**config.mk**
```make
export PLATFORM = ihp-sg13g2
export DESIGN_NAME = mem_access_ctrl
export DESIGN_NICKNAME = d
export VERILOG_FILES = /design/src/rtl/mem_access_ctrl.sv
export SDC_FILE = /design/constraint.sdc
export NUM_CORES = 1
export LEC_CHECK = 0
export ABC_AREA = 1
export ABC_CLOCK_PERIOD_IN_PS = 1700
export BUFFER_PORTS_ARGS = -buffer_cell sg13g2_buf_2
export CORE_MARGIN = 22
export CORE_UTILIZATION = 54
export CTS_BUF_LIST = sg13g2_buf_2 sg13g2_buf_4 sg13g2_buf_8
export CTS_CLUSTER_DIAMETER = 50
export CTS_CLUSTER_SIZE = 8
export DETAILED_ROUTE_END_ITERATION = 12
export PLACE_DENSITY = 0.89
export SLEW_MARGIN = 25
export SYNTH_ARGS = -nofsm -noshare
export SYNTH_HDL_FRONTEND = slang
export SYNTH_SLANG_ARGS = --single-unit
```
**constraint.sdc**
```tcl
create_clock -name clk -period 1.7 [get_ports clk]
set_input_delay 0.085 -clock clk [delete_from_list [all_inputs] [get_ports clk]]
set_output_delay 0.085 -clock clk [all_outputs]
set_load 0.01 [all_outputs]
```
**src/rtl/mem_access_ctrl.sv**
```systemverilog
// mem_access_ctrl: MEM-stage data-memory access sequencer.
// Issues one registered req/ack transaction per load/store presented by the
// EX/MEM register. It holds the pipeline with a global stall while the access
// is outstanding. An access with no ack within TIMEOUT WAIT cycles is aborted
// and reported as a bus error.
// Optional build macro: MEM_ACCESS_PERF_EN adds the stall_cycles and err_count
// performance counters.

module mem_access_ctrl #(
  parameter int unsigned TIMEOUT   = 16,
  parameter logic [31:0] ERR_RDATA = 32'h0000_0000
) (
  input  logic        clk,
  input  logic        pc_rst,
  input  logic        m_mem_rd,
  input  logic        m_mem_wr,
  input  logic [31:0] m_addr,
  input  logic [31:0] m_wdata,
  output logic        mem_req,
  output logic        mem_we,
  output logic [31:0] mem_addr,
  output logic [31:0] mem_wdata,
  input  logic        mem_ack,
  input  logic [31:0] mem_rdata,
  output logic        stall,
  output logic [31:0] rd_data,
  output logic        rd_valid,
  output logic        bus_err
`ifdef MEM_ACCESS_PERF_EN
  ,
  output logic [31:0] stall_cycles,
  output logic [7:0]  err_count
`endif
);

  typedef enum logic [1:0] {
    ST_IDLE = 2'd0,
    ST_WAIT = 2'd1,
    ST_DONE = 2'd2
  } state_t;

  // Last WAIT count before the access is abandoned.
  localparam logic [7:0] CNT_LAST = 8'(TIMEOUT - 1);

  state_t      state_r,   state_nxt_s;
  logic [7:0]  cnt_r,     cnt_nxt_s;
  logic        req_nxt_s, we_nxt_s, rd_valid_nxt_s, bus_err_nxt_s;
  logic [31:0] addr_nxt_s, wdata_nxt_s, rd_data_nxt_s;
  logic        access_s, stall_s;

  assign access_s = m_mem_rd | m_mem_wr;

  // Stall is combinational so the pipeline freezes in the cycle the access
  // is first seen; it is forced low while reset is asserted.
  assign stall = pc_rst & stall_s;

  // Next-state and next-output decode for the access sequencer.
  always_comb begin
    state_nxt_s    = state_r;
    cnt_nxt_s      = cnt_r;
    req_nxt_s      = mem_req;
    we_nxt_s       = mem_we;
    addr_nxt_s     = mem_addr;
    wdata_nxt_s    = mem_wdata;
    rd_data_nxt_s  = rd_data;
    rd_valid_nxt_s = 1'b0;
    bus_err_nxt_s  = 1'b0;
    stall_s        = 1'b0;
    case (state_r)
      ST_IDLE: begin
        stall_s = access_s;
        if (access_s) begin
          // A simultaneous read and write issues as a write.
          addr_nxt_s  = m_addr;
          wdata_nxt_s = m_wdata;
          we_nxt_s    = m_mem_wr;
          req_nxt_s   = 1'b1;
          cnt_nxt_s   = 8'd0;
          state_nxt_s = ST_WAIT;
        end else begin
          req_nxt_s   = 1'b0;
        end
      end
      ST_WAIT: begin
        stall_s = 1'b1;
        if (mem_ack) begin
          // Ack has priority over a timeout landing in the same cycle.
          req_nxt_s   = 1'b0;
          state_nxt_s = ST_DONE;
          if (!mem_we) begin
            rd_data_nxt_s  = mem_rdata;
            rd_valid_nxt_s = 1'b1;
          end else begin
            rd_valid_nxt_s = 1'b0;
          end
        end else if (cnt_r == CNT_LAST) begin
          req_nxt_s     = 1'b0;
          bus_err_nxt_s = 1'b1;
          state_nxt_s   = ST_DONE;
          if (!mem_we) begin
            rd_data_nxt_s  = ERR_RDATA;
            rd_valid_nxt_s = 1'b1;
          end else begin
            rd_valid_nxt_s = 1'b0;
          end
        end else if (cnt_r != 8'hFF) begin
          cnt_nxt_s = cnt_r + 8'd1;
        end else begin
          cnt_nxt_s = cnt_r;
        end
      end
      ST_DONE: begin
        // Pipeline advances on this edge; never re-issue the same instruction.
        state_nxt_s = ST_IDLE;
      end
      default: begin
        req_nxt_s   = 1'b0;
        state_nxt_s = ST_IDLE;
      end
    endcase
  end

  // State, counter and registered memory-interface outputs.
  always_ff @(posedge clk or negedge pc_rst) begin
    if (!pc_rst) begin
      state_r   <= ST_IDLE;
      cnt_r     <= 8'd0;
      mem_req   <= 1'b0;
      mem_we    <= 1'b0;
      mem_addr  <= 32'd0;
      mem_wdata <= 32'd0;
      rd_data   <= 32'd0;
      rd_valid  <= 1'b0;
      bus_err   <= 1'b0;
    end else begin
      state_r   <= state_nxt_s;
      cnt_r     <= cnt_nxt_s;
      mem_req   <= req_nxt_s;
      mem_we    <= we_nxt_s;
      mem_addr  <= addr_nxt_s;
      mem_wdata <= wdata_nxt_s;
      rd_data   <= rd_data_nxt_s;
      rd_valid  <= rd_valid_nxt_s;
      bus_err   <= bus_err_nxt_s;
    end
  end

`ifdef MEM_ACCESS_PERF_EN
  // Performance counters: wrapping stall-cycle count, saturating error count.
  always_ff @(posedge clk or negedge pc_rst) begin
    if (!pc_rst) begin
      stall_cycles <= 32'd0;
      err_count    <= 8'd0;
    end else begin
      if (stall) begin
        stall_cycles <= stall_cycles + 32'd1;
      end else begin
        stall_cycles <= stall_cycles;
      end
      if (bus_err_nxt_s && (err_count != 8'hFF)) begin
        err_count <= err_count + 8'd1;
      end else begin
        err_count <= err_count;
      end
    end
  end
`else
  // No performance counters in this build.
`endif

endmodule

```
# == Word level (Yosys, flattened, before mapping) ==
# Index checks and enable logic that the tools add are counted.
# word_totals
reg_bits,110
latch_bits,0
ramBits,0
mem_bits_ro,0
in_bits,101
output_inout_bits,101
elab_cells,57
memories,0
# op_classes
add_sub_neg,1
n_mul,0
div,0
magnitude_cmp,0
eq_ne,11
n_shift,0
n_mux,25
bitwise_logic,3
n_reduce_logical,8
# op_table
op,n
$mux 32,4
$mux 8,4
$pmux 8 s2,1
$ne 2x2->1 const B,6
$mux 1,10
$add 8x1->8 const B,1
$eq 8x4->1 const B,1
$ne 8x8->1 const B,1
$mux 2,3
$reduce_and 2->1,3
$reduce_and 5->1,1
$pmux 2 s2,1
$reduce_and 4->1,1
$reduce_bool 2->1,2
$ne 3x3->1 const B,1
$pmux 1 s3,1
$eq 2x1->1 const B,1
$eq 2x2->1 const B,1
$logic_not 2->1,1
$pmux 1 s2,1
$and 1x1->1,1
$not 1->1,1
$or 1x1->1,1

# == Logic depth before layout (Yosys ltp) ==
# Gate-level depths: netlist of the first run.
# logic_depth
depth_word,5
depth_mapped,10
mapped_depth_nobuf,9

# == Least setup slack after synthesis of the first run ==
# No wires, ideal clock.
# synth_timing
path_type,reg2reg
start,register cnt_r[0]
end,register cnt_r[5]
setup_time_ps,117
arrival_time_ps,885
t_required_ps,1583
path_slack_ps,698
path_stages_with_launch,7
path_buffers,0
synth_period_minus_slack_ps,1002
path_cell_list,dfrbpq_1 nand3_1 nor3_2 nand4_1 nand2_2 nand2_1 nand2_1
# synth_between
elab_chain_len,5
elab_cells_between_ends,10
cone_classes,1 x add/sub; 4 x eq/ne; 4 x mux; 1 x reduce/logical
# synth_lines
item,line_no,rtl
from (decl),46,"logic [7:0] cnt_r, cnt_nxt_s;"
from (signal assigned),137,cnt_r <= cnt_nxt_s;
$add 8x1->8,107,cnt_nxt_s = cnt_r + 8'd1;
$mux 8,106,end else if (cnt_r != 8'hFF) begin
$mux 8,96,end else if (cnt_r == CNT_LAST) begin
$mux 8,86,if (mem_ack) begin
$pmux 8 s2,69,case (state_r)
# Several ways; a longest one is shown, not always the timed one. The select of a mux whose other input is x is not followed.
# A chain may end at the register's enable or synchronous reset.

# == Worst setup path after layout of the first run ==
# layout_timing
start,input m_mem_wr
end,output stall
# layout_between
elab_chain_len,3
# layout_lines
item,line_no,rtl
from (decl),16,"input logic m_mem_wr,"
$or 1x1->1,51,assign access_s = m_mem_rd | m_mem_wr;
$pmux 1 s2,69,
$and 1x1->1,55,assign stall = pc_rst & stall_s;
to (decl),25,"output logic stall,"
# No other way between the ends.

==> results.ini, run 1 <==
[cells_and_area]
seq_area_um2 = 5390
layout.nets = 824
fillers = 457
insertedDiodeCount = 0
area_delta_synth_final_pct = 50.0
multi_input_area_um2 = 2490
instances_no_fill = 723
drive_gt1_share_pct = 32.2
postLayoutCellArea_um2 = 12200

[logic_synthesis]
synth_area_um2 = 8160
synthTopCellsByArea = dfrbpq_1 66%, mux2_1 14%, nand2_1 7.9%
yosysTopAreaCell = dfrbpq_1
syn_area_per_cell_um2 = 22.0
synth_top_area_share_pct = 66.1
ys_ff_latch = 110
synth_cell_types = 19
synthCells = 370
yosysSeqAreaShare_pct = 66.1
syn-num-nets = 471
yosys_warnings = 1

[route]
drtIter0Drc = 305
remaining_drc_errors = 0
routedWlPerCell_um = 33.6
drt_first_pass_iters = 4
vias_per_cell = 6.00
vias = 4335
antenna_left = 0
drt-total-wl_mm = 24.3

[place]
dp.cells = 605
io_buffers = 201
hpwl_mm = 16.4
place_ws_ps = 334
placed_cell_area_um2 = 10200
finalWeightedCongestion = 0.619

[hold_path]
hp-class = input port to flop
min_from = m_mem_rd
hold_path_end = mem_we
hold_depth = 3

[setup_path]
criticalPathCategory = input port to output pin
critPathLaunch = m_mem_wr
cp.required_ps = 1620
end_kind = output pin
crit_top_cell = buf_2
start_kind = input port
r2r_end = rd_data[12]
r2r_cells = 8
r2r-start = cnt_r[0]
slowest_delay_ps = 370
ff2ff_setup_slack_ps = 260
crit_fanout = 8
crit_slowest_cell = dlygate4sd3_1
cp_cell_sequence = dlygate4sd3_1 -> buf_2 -> o21ai_1 -> buf_1 -> a21oi_1 -> buf_2
worst-endpoint-arrival_ps = 1400

[timing]
worst_pin_slew_ps = 434
skew_ps = 13.1
drv_slew = 0
fin_crit_sh_pct = 87.5
finalWorstSetupSlack_ps = 212
max-slew-margin-rel_pct = 82.7
rsz0062_at_grt = no
min_period_ps = 1490
hold_violations = 0
fmax_mhz = 672
setup_tns_ps = 0
setup_violations = 0
drv_fanout = 1

[clocking]
worstSkewPairLatency_ps = 340
clk_pin_slew_ps = 40
cts_tree = built
clock-sinks = 110
cts_buffer_depth = 2
cts_buffers = 17
ctsHtreeMaxLevel = 4
cts_root_buf = buf_4

[floorplanning]
rows = 32
tapCellCount = 0
die_x_um = 167
die-area_um2 = 27900
core_um2 = 14800
start_util_pct = 55.1
ios = 202
die-height_um = 167

[outcome]
outcome = finished with violations
violations = max-fanout violations

[flow_run]
max_cap_violations = 0

[power]
cellPowerDensity_nw_per_um2 = 816
p_total_mw = 9.99
p_leak_nw = 293
ir_drop_mv = 12.6

[grt]
grt_max_degree = 17
grt_pass1_wl_mm = 35.7
grt_pass1_vias = 4309
grt.overflow.total = 0
antenna_found_initial = 0
grt_util_all_layers_pct = 11.7

-- cell usage after synthesis --
cell type / number
nor3_1: 4
nand4_1: 2
nand2b_1: 2
a21oi_1: 4
nand2_2: 2
buf_1: 10
inv_1: 13
nor2_1: 9
nor2b_1: 5
o21ai_1: 35
nand2_1: 89
nor2_2: 1
and2_1: 1
dfrbpq_1: 110
nor3_2: 2
buf_2: 3
mux2_1: 65
nand3_1: 6
buf_4: 7
-- flip-flops by register name, indices dropped and copies added, names as in the netlist --
register / flops
mem_wdata: 32
mem_req: 1
rd_data: 32
bus_err: 1
cnt_r: 8
mem_addr: 32
rd_valid: 1
state_r: 2
mem_we: 1
-- kinds of logic (layout without fill, tap and decap cells) --
logic type / Yosys count / after routing / synth area share (%)
AND/OR/NAND/NOR: 123 / 123 / 11.8
flip-flops: 110 / 110 / 66.1
multiplexers: 65 / 65 / 14.5
AO/OA/AOI/OAI: 39 / 39 / 4.34
buffers and inverters: 33 / 386 / 3.34
-- per-layer routing --
layer / wire (um) / global-route usage (%) / part of all wire, % / vias up
Metal1: - / - / - / 2030
Metal2: 13900 / 33.1 / 57 / 2109
Metal3: 8840 / 14.8 / 36 / 194
Metal4: 1510 / 1.13 / 6.2 / 2
Metal5: 5 / 0 / 0.021 / -
-- critical path: cells and delay by family --
family | cells | cell delay [ps]
buffers and inverters | 4 | 860
AO/OA/AOI/OAI | 2 | 460
-- power by group --
part | internal [mW] | switching, mW | total (mW)
registers | 5.15 | 0.480 | 5.63
logic | 1.59 | 1.45 | 3.04
clock network | 0.713 | 0.599 | 1.31
-- worst max-delay path by stage --
stage	slack, ps	end	cells past startpoint
2_1_floorplan	700	cnt_r[5]	6
3_3_place_gp	430	rd_data[20]	8
3_5_place_dp	330	rd_data[22]	8
4_1_cts	250	stall	6
5_1_grt	120	rd_data[10]	8
6_report	210	stall	6
-- per-stage QoR --
step           hold slack, ps  util (%)
3_5_place_dp              266      69.0
6_report                  247      82.6
5_1_grt                   224      82.6
2_1_floorplan             182         -
3_3_place_gp              262      69.0
4_1_cts                   213      82.6
-- cells in the final DEF (no fill, tap or decap), drive strengths merged --
cell	instances
nor2b	5
o21ai	35
mux2	65
inv	15
nand2b	2
nor2	10
nand4	2
and2	1
dlygate4sd3	99
nand2	91
a21oi	4
nor3	6
dfrbpq	110
nand3	6
buf	272
-- cell type report --
class,count,area share [%]
flip-flops and latches,110,44.0
repair buffers,354,31.7
multi-input cells,227,20.4
clock buffers,17,3.20
inverters,13,0.578
clock inverters,2,0.0890
-- timing repair --
action | 4_1_cts | 5_1_grt
hold buffers | 99 | 0
setup buffers | 0 | 0
gates resized for setup | 0 | 0
endpoints found under the hold margin | 101 | 0
Power figures use the tool's default switching activity.
==> inputs of run 2 (changes only) <==
--- a/config.mk
+++ b/config.mk
@@ -17,2 +17,3 @@
 export PLACE_DENSITY = 0.89
+export REMOVE_ABC_BUFFERS = 1
 export SLEW_MARGIN = 25
==> constraint.sdc (replaced) <==
create_clock -name clk -period 1.7 [get_ports clk]
set_input_delay 0.17 -clock clk [delete_from_list [all_inputs] [get_ports clk]]
set_output_delay 0.17 -clock clk [all_outputs]
set_load 0.01 [all_outputs]
==> run 2 against run 1 <==
Against the previous run: the flow still finishes with violations (max-fanout violations); utilization fell by 8.9 points; register-to-register slack got worse by 50 ps; design area fell by 11%; first-iteration DRC count fell by 40%; worst setup slack got worse by 3.1 ps; die area did not move; highest routed layer is now Metal4.
==> results.ini, run 2 (synthesized netlist as in run 1, its figures left out) <==
[outcome]
outcome = finished with violations
violations = max-fanout violations

[setup_path]
cp_cell_sequence = nand2_1 -> nor3_2 -> nand2_1 -> nand2_1 -> nand2_1 -> buf_2 -> buf_1 -> o21ai_1
start_kind = flop
slowest_delay_ps = 220
criticalPathCategory = flop to flop
crit_fanout = 7
crit_slowest_cell = dfrbpq_1
worst-endpoint-arrival_ps = 1690
crit_family = simple AND/OR/NAND/NOR gates
end_kind = flop
cp.required_ps = 1890
path_buf_inv = 2
crit_top_cell = nand2_1

[place]
hpwl_mm = 15.8
finalWeightedCongestion = 0.595
io_buffers = 201
place_ws_ps = 267
placed_cell_area_um2 = 10200
dp.cells = 605

[cells_and_area]
final_common_cell = buf_2
instances_no_fill = 642
fillers = 635
fin_util_pct = 73.8
top_regs = mem_addr x32, mem_wdata x32, rd_data x32
postLayoutCellArea_um2 = 10900
area_delta_synth_final_pct = 33.9
final_cell_mix = 206 x buf_2, 110 x dfrbpq_1, 89 x nand2_1
insertedDiodeCount = 0
drive_gt1_share_pct = 36.1
layout.nets = 743

[flow_run]
max_cap_violations = 0

[timing]
hold_violations = 0
fmax_mhz = 671
rsz0062_at_grt = no
worst_pin_slew_ps = 449
skew_ps = 6.47
finalWorstSetupSlack_ps = 209
drv_fanout = 1
setup_violations = 0
drv_slew = 0
max-slew-margin-rel_pct = 82.1
min_period_ps = 1490
fin_crit_sh_pct = 87.7

[floorplanning]
core_um2 = 14800
start_util_pct = 55.1
tapCellCount = 0
die_x_um = 167
rows = 32
die-height_um = 167
die-area_um2 = 27900
ios = 202

[power]
switching_power_mw = 2.34
p_leak_nw = 328
ir_drop_mv = 9.49
seq_power_share_pct = 57.3
p_total_mw = 9.71
comb_power_share_pct = 29.3
pwr-share-clk_pct = 13.4
power.internal_mw = 7.37
swShare_pct = 24.0
cellPowerDensity_nw_per_um2 = 889

[grt]
antenna_found_initial = 0
grt_pass1_vias = 3728
grt_max_degree = 17
grt.overflow.total = 0
grt_pass1_wl_mm = 28.7
grt_util_all_layers_pct = 9.26

[route]
drt-total-wl_mm = 19.6
drtIter0Drc = 182
remaining_drc_errors = 0
routedWlPerCell_um = 30.6
drt_first_pass_iters = 4
vias = 3693
vias_per_cell = 5.75
antenna_left = 0

[clocking]
worstSkewPairLatency_ps = 340
postCtsSetupRepairBufs = 0
cts_buffers = 17
clk_pin_slew_ps = 40
cts_tree = built
cts_root_buf = buf_4
ctsHtreeMaxLevel = 4
cts_buffer_depth = 2
clock-sinks = 110

[hold_path]
hp-class = input port to flop

==> run 2: cell types whose count changed in the layout (fill, tap and decap cells not counted), sizes merged <==
cell / change
dlygate4sd3: -81
==> run 2: layout make-up <==
type / instances / area (um^2) / area share, %
clock buffers: 17 / 392 / 3.59
clock inverters: 2 / 10.9 / 0.0997
inverters: 13 / 70.8 / 0.648
multi-input cells: 227 / 2490 / 22.8
flip-flops and latches: 110 / 5390 / 49.3
repair buffers: 273 / 2570 / 23.5
==> run 2: timing repair <==
action	4_1_cts	5_1_grt
resized for setup	0	0
hold buffers	8	10
hold endpoints to repair	8	10
==> run 2: worst paths after layout <==
path / startpoint / endpoint / slack, ps / cells after the start
max in group asynchronous: pc_rst / rd_data[26] / 950 / 4
worst max register to register: cnt_r[0] / rd_data[2] / 210 / 8
worst min-delay path: mem_rdata[5] / rd_data[5] / 20 / 3
worst min register to register: rd_data[31] / rd_data[31] / 290 / 2
min in group asynchronous: pc_rst / rd_data[16] / 210 / 2
worst max-delay path: cnt_r[0] / rd_data[2] / 210 / 8
==> run 2: power groups by stage <==
| stage | Clock [mW] | Combinational, mW | Sequential (mW) |
|---|---|---|---|
| 2_1_floorplan | 0 | 1.52 | 5.75 |
| 3_3_place_gp | 0 | 2.74 | 5.55 |
| 3_5_place_dp | 0 | 2.83 | 5.60 |
| 4_1_cts | 1.32 | 2.85 | 5.57 |
| 5_1_grt | 1.40 | 3.09 | 5.66 |
| 6_report | 1.30 | 2.84 | 5.57 |
==> run 2: stage by stage <==
step / TNS, ps / hold slack (ps)
3_3_place_gp: 0 / 275
2_1_floorplan: -119280 / 267
6_report: 0 / 15.3
5_1_grt: 0 / 0.0477
3_5_place_dp: 0 / 281
4_1_cts: 0 / 0.111
==> run 2: tightest hold or removal path, delay by kind of cell <==
family                 cells  cell delay [ps]
buffers and inverters      1               60
AND/OR/NAND/NOR            1               40
AO/OA/AOI/OAI              1               50
==> run 2: per-layer routing <==
metal,share of wire (%),vias up,global-route usage [%],routed length [um]
Metal1,-,1864,-,-
Metal2,60,1719,26.4,11800
Metal3,35,110,11.9,6930
Metal5,0,-,0,0
Metal4,4.8,0,0.631,942
==> inputs of run 3 (changes only) <==
- CORE_ASPECT_RATIO: default -> 0.6
==> run 3 against run 2 <==
Against the previous run: the run still ends with max-fanout violations unresolved; sequential share of layout area increased by 1.4 points; power decreased by 0.29%; clock power about the same; critical path type unchanged.
==> results.ini, run 3 (synthesized netlist as in run 1, its figures left out) <==
[outcome]
outcome = finished with violations
violations = max-fanout violations

[clocking]
cts_tree = built
cts_buffer_depth = 2
worstSkewPairLatency_ps = 230
postCtsSetupRepairBufs = 0
cts_buffers = 17
hold_buffers = 0
cts_resized = 0
clk_pin_slew_ps = 30
clock-sinks = 110
ctsHtreeMaxLevel = 4
cts_root_buf = buf_8

[route]
drtIter0Drc = 156
remaining_drc_errors = 0
antenna_left = 0
routedWlPerCell_um = 31.3
vias_per_cell = 5.69
vias = 3548
drt_first_pass_iters = 4
drt-total-wl_mm = 19.5

[floorplanning]
die-area_um2 = 28200
ios = 202
die_x_um = 203
rows = 25
die-height_um = 139
core_um2 = 15000
tapCellCount = 0
start_util_pct = 54.5

[grt]
antenna_found_initial = 0
grt_pass1_wl_mm = 28.8
grt_util_all_layers_pct = 9.14
grt.overflow.total = 0
grt_max_degree = 17
grt_pass1_vias = 3846

[timing]
hold_violations = 0
min_period_ps = 1370
worst_pin_slew_ps = 329
fmax_mhz = 732
max-slew-margin-rel_pct = 86.9
fin_crit_sh_pct = 80.3
skew_ps = 3.84
rsz0062_at_grt = no
setup_violations = 0
whs_ps = 113
drv_slew = 0
drv_fanout = 1

[cells_and_area]
insertedDiodeCount = 0
drive_gt1_share_pct = 37.2
top_regs = mem_addr x32, mem_wdata x32, rd_data x32
layout.nets = 725
final_cell_mix = 209 x buf_2, 110 x dfrbpq_1, 89 x nand2_1
final_common_cell = buf_2
area_delta_synth_final_pct = 30.1
fin_util_pct = 70.9

[place]
hpwl_mm = 16.4
finalWeightedCongestion = 0.627
io_buffers = 201

[power]
p_leak_nw = 356
ir_drop_mv = 8.58
cellPowerDensity_nw_per_um2 = 912
p_total_mw = 9.68

[setup_path]
crit_fanout = 8
end_kind = flop
worst-endpoint-arrival_ps = 1460
criticalPathCategory = flop to flop
cp.required_ps = 1790
start_kind = flop

[hold_path]
hp-class = input port to flop

[flow_run]
max_cap_violations = 0

[run 3: worst max-delay path, stage by stage, from the launching register on]
cell      delay [ps]
dfrbpq_1         220
nand2_1          100
nor3_2           150
nand2_1          140
nand2_1           60
nand2_1          100
buf_1            170
buf_1            160
o21ai_1          130
[run 3: routing by layer]
metal / track usage [%] / wire length [um] / up-vias
Metal4: 0 / 370 / 0
Metal5: 0 / 0 / -
Metal3: 15.8 / 9420 / 71
Metal2: 21.4 / 9740 / 1649
Metal1: - / - / 1828
[run 3: report_power, final]
part,internal [mW],switching (mW)
Combinational,1.46,1.32
Sequential,5.16,0.422
Clock,0.733,0.595
[run 3: worst paths after layout]
path,from,to,slack [ps],cells after the start
max,cnt_r[0],rd_data[5],330,8
min,mem_rdata[22],rd_data[22],110,3
max reg2reg,cnt_r[0],rd_data[5],330,8
min reg2reg,rd_data[9],rd_data[9],290,2
max in group asynchronous,pc_rst,mem_addr[30],960,4
min in group asynchronous,pc_rst,mem_wdata[6],290,2
[run 3: metrics by stage]
stage / setup slack (ps) / instances / TNS (ps) / instance area, um^2
finish: 335 / 624 / 0 / 10600
global placement: 468 / 605 / 0 / 10200
CTS: 353 / 624 / 0 / 10600
global route: 155 / 624 / 0 / 10600
floorplan: -1810 / 350 / -119280 / 7950
detailed placement: 363 / 605 / 0 / 10200
[run 3: area by class of cell]
| cell class | instances | area, um^2 |
|---|---|---|
| Sequential cell | 110 | 5390 |
| Fill cell | 651 | 4360 |
| Multi-Input combinational cell | 227 | 2490 |
| Timing Repair Buffer | 255 | 2250 |
| Clock buffer | 17 | 401 |
| Inverter | 13 | 70.8 |
| Clock inverter | 2 | 10.9 |
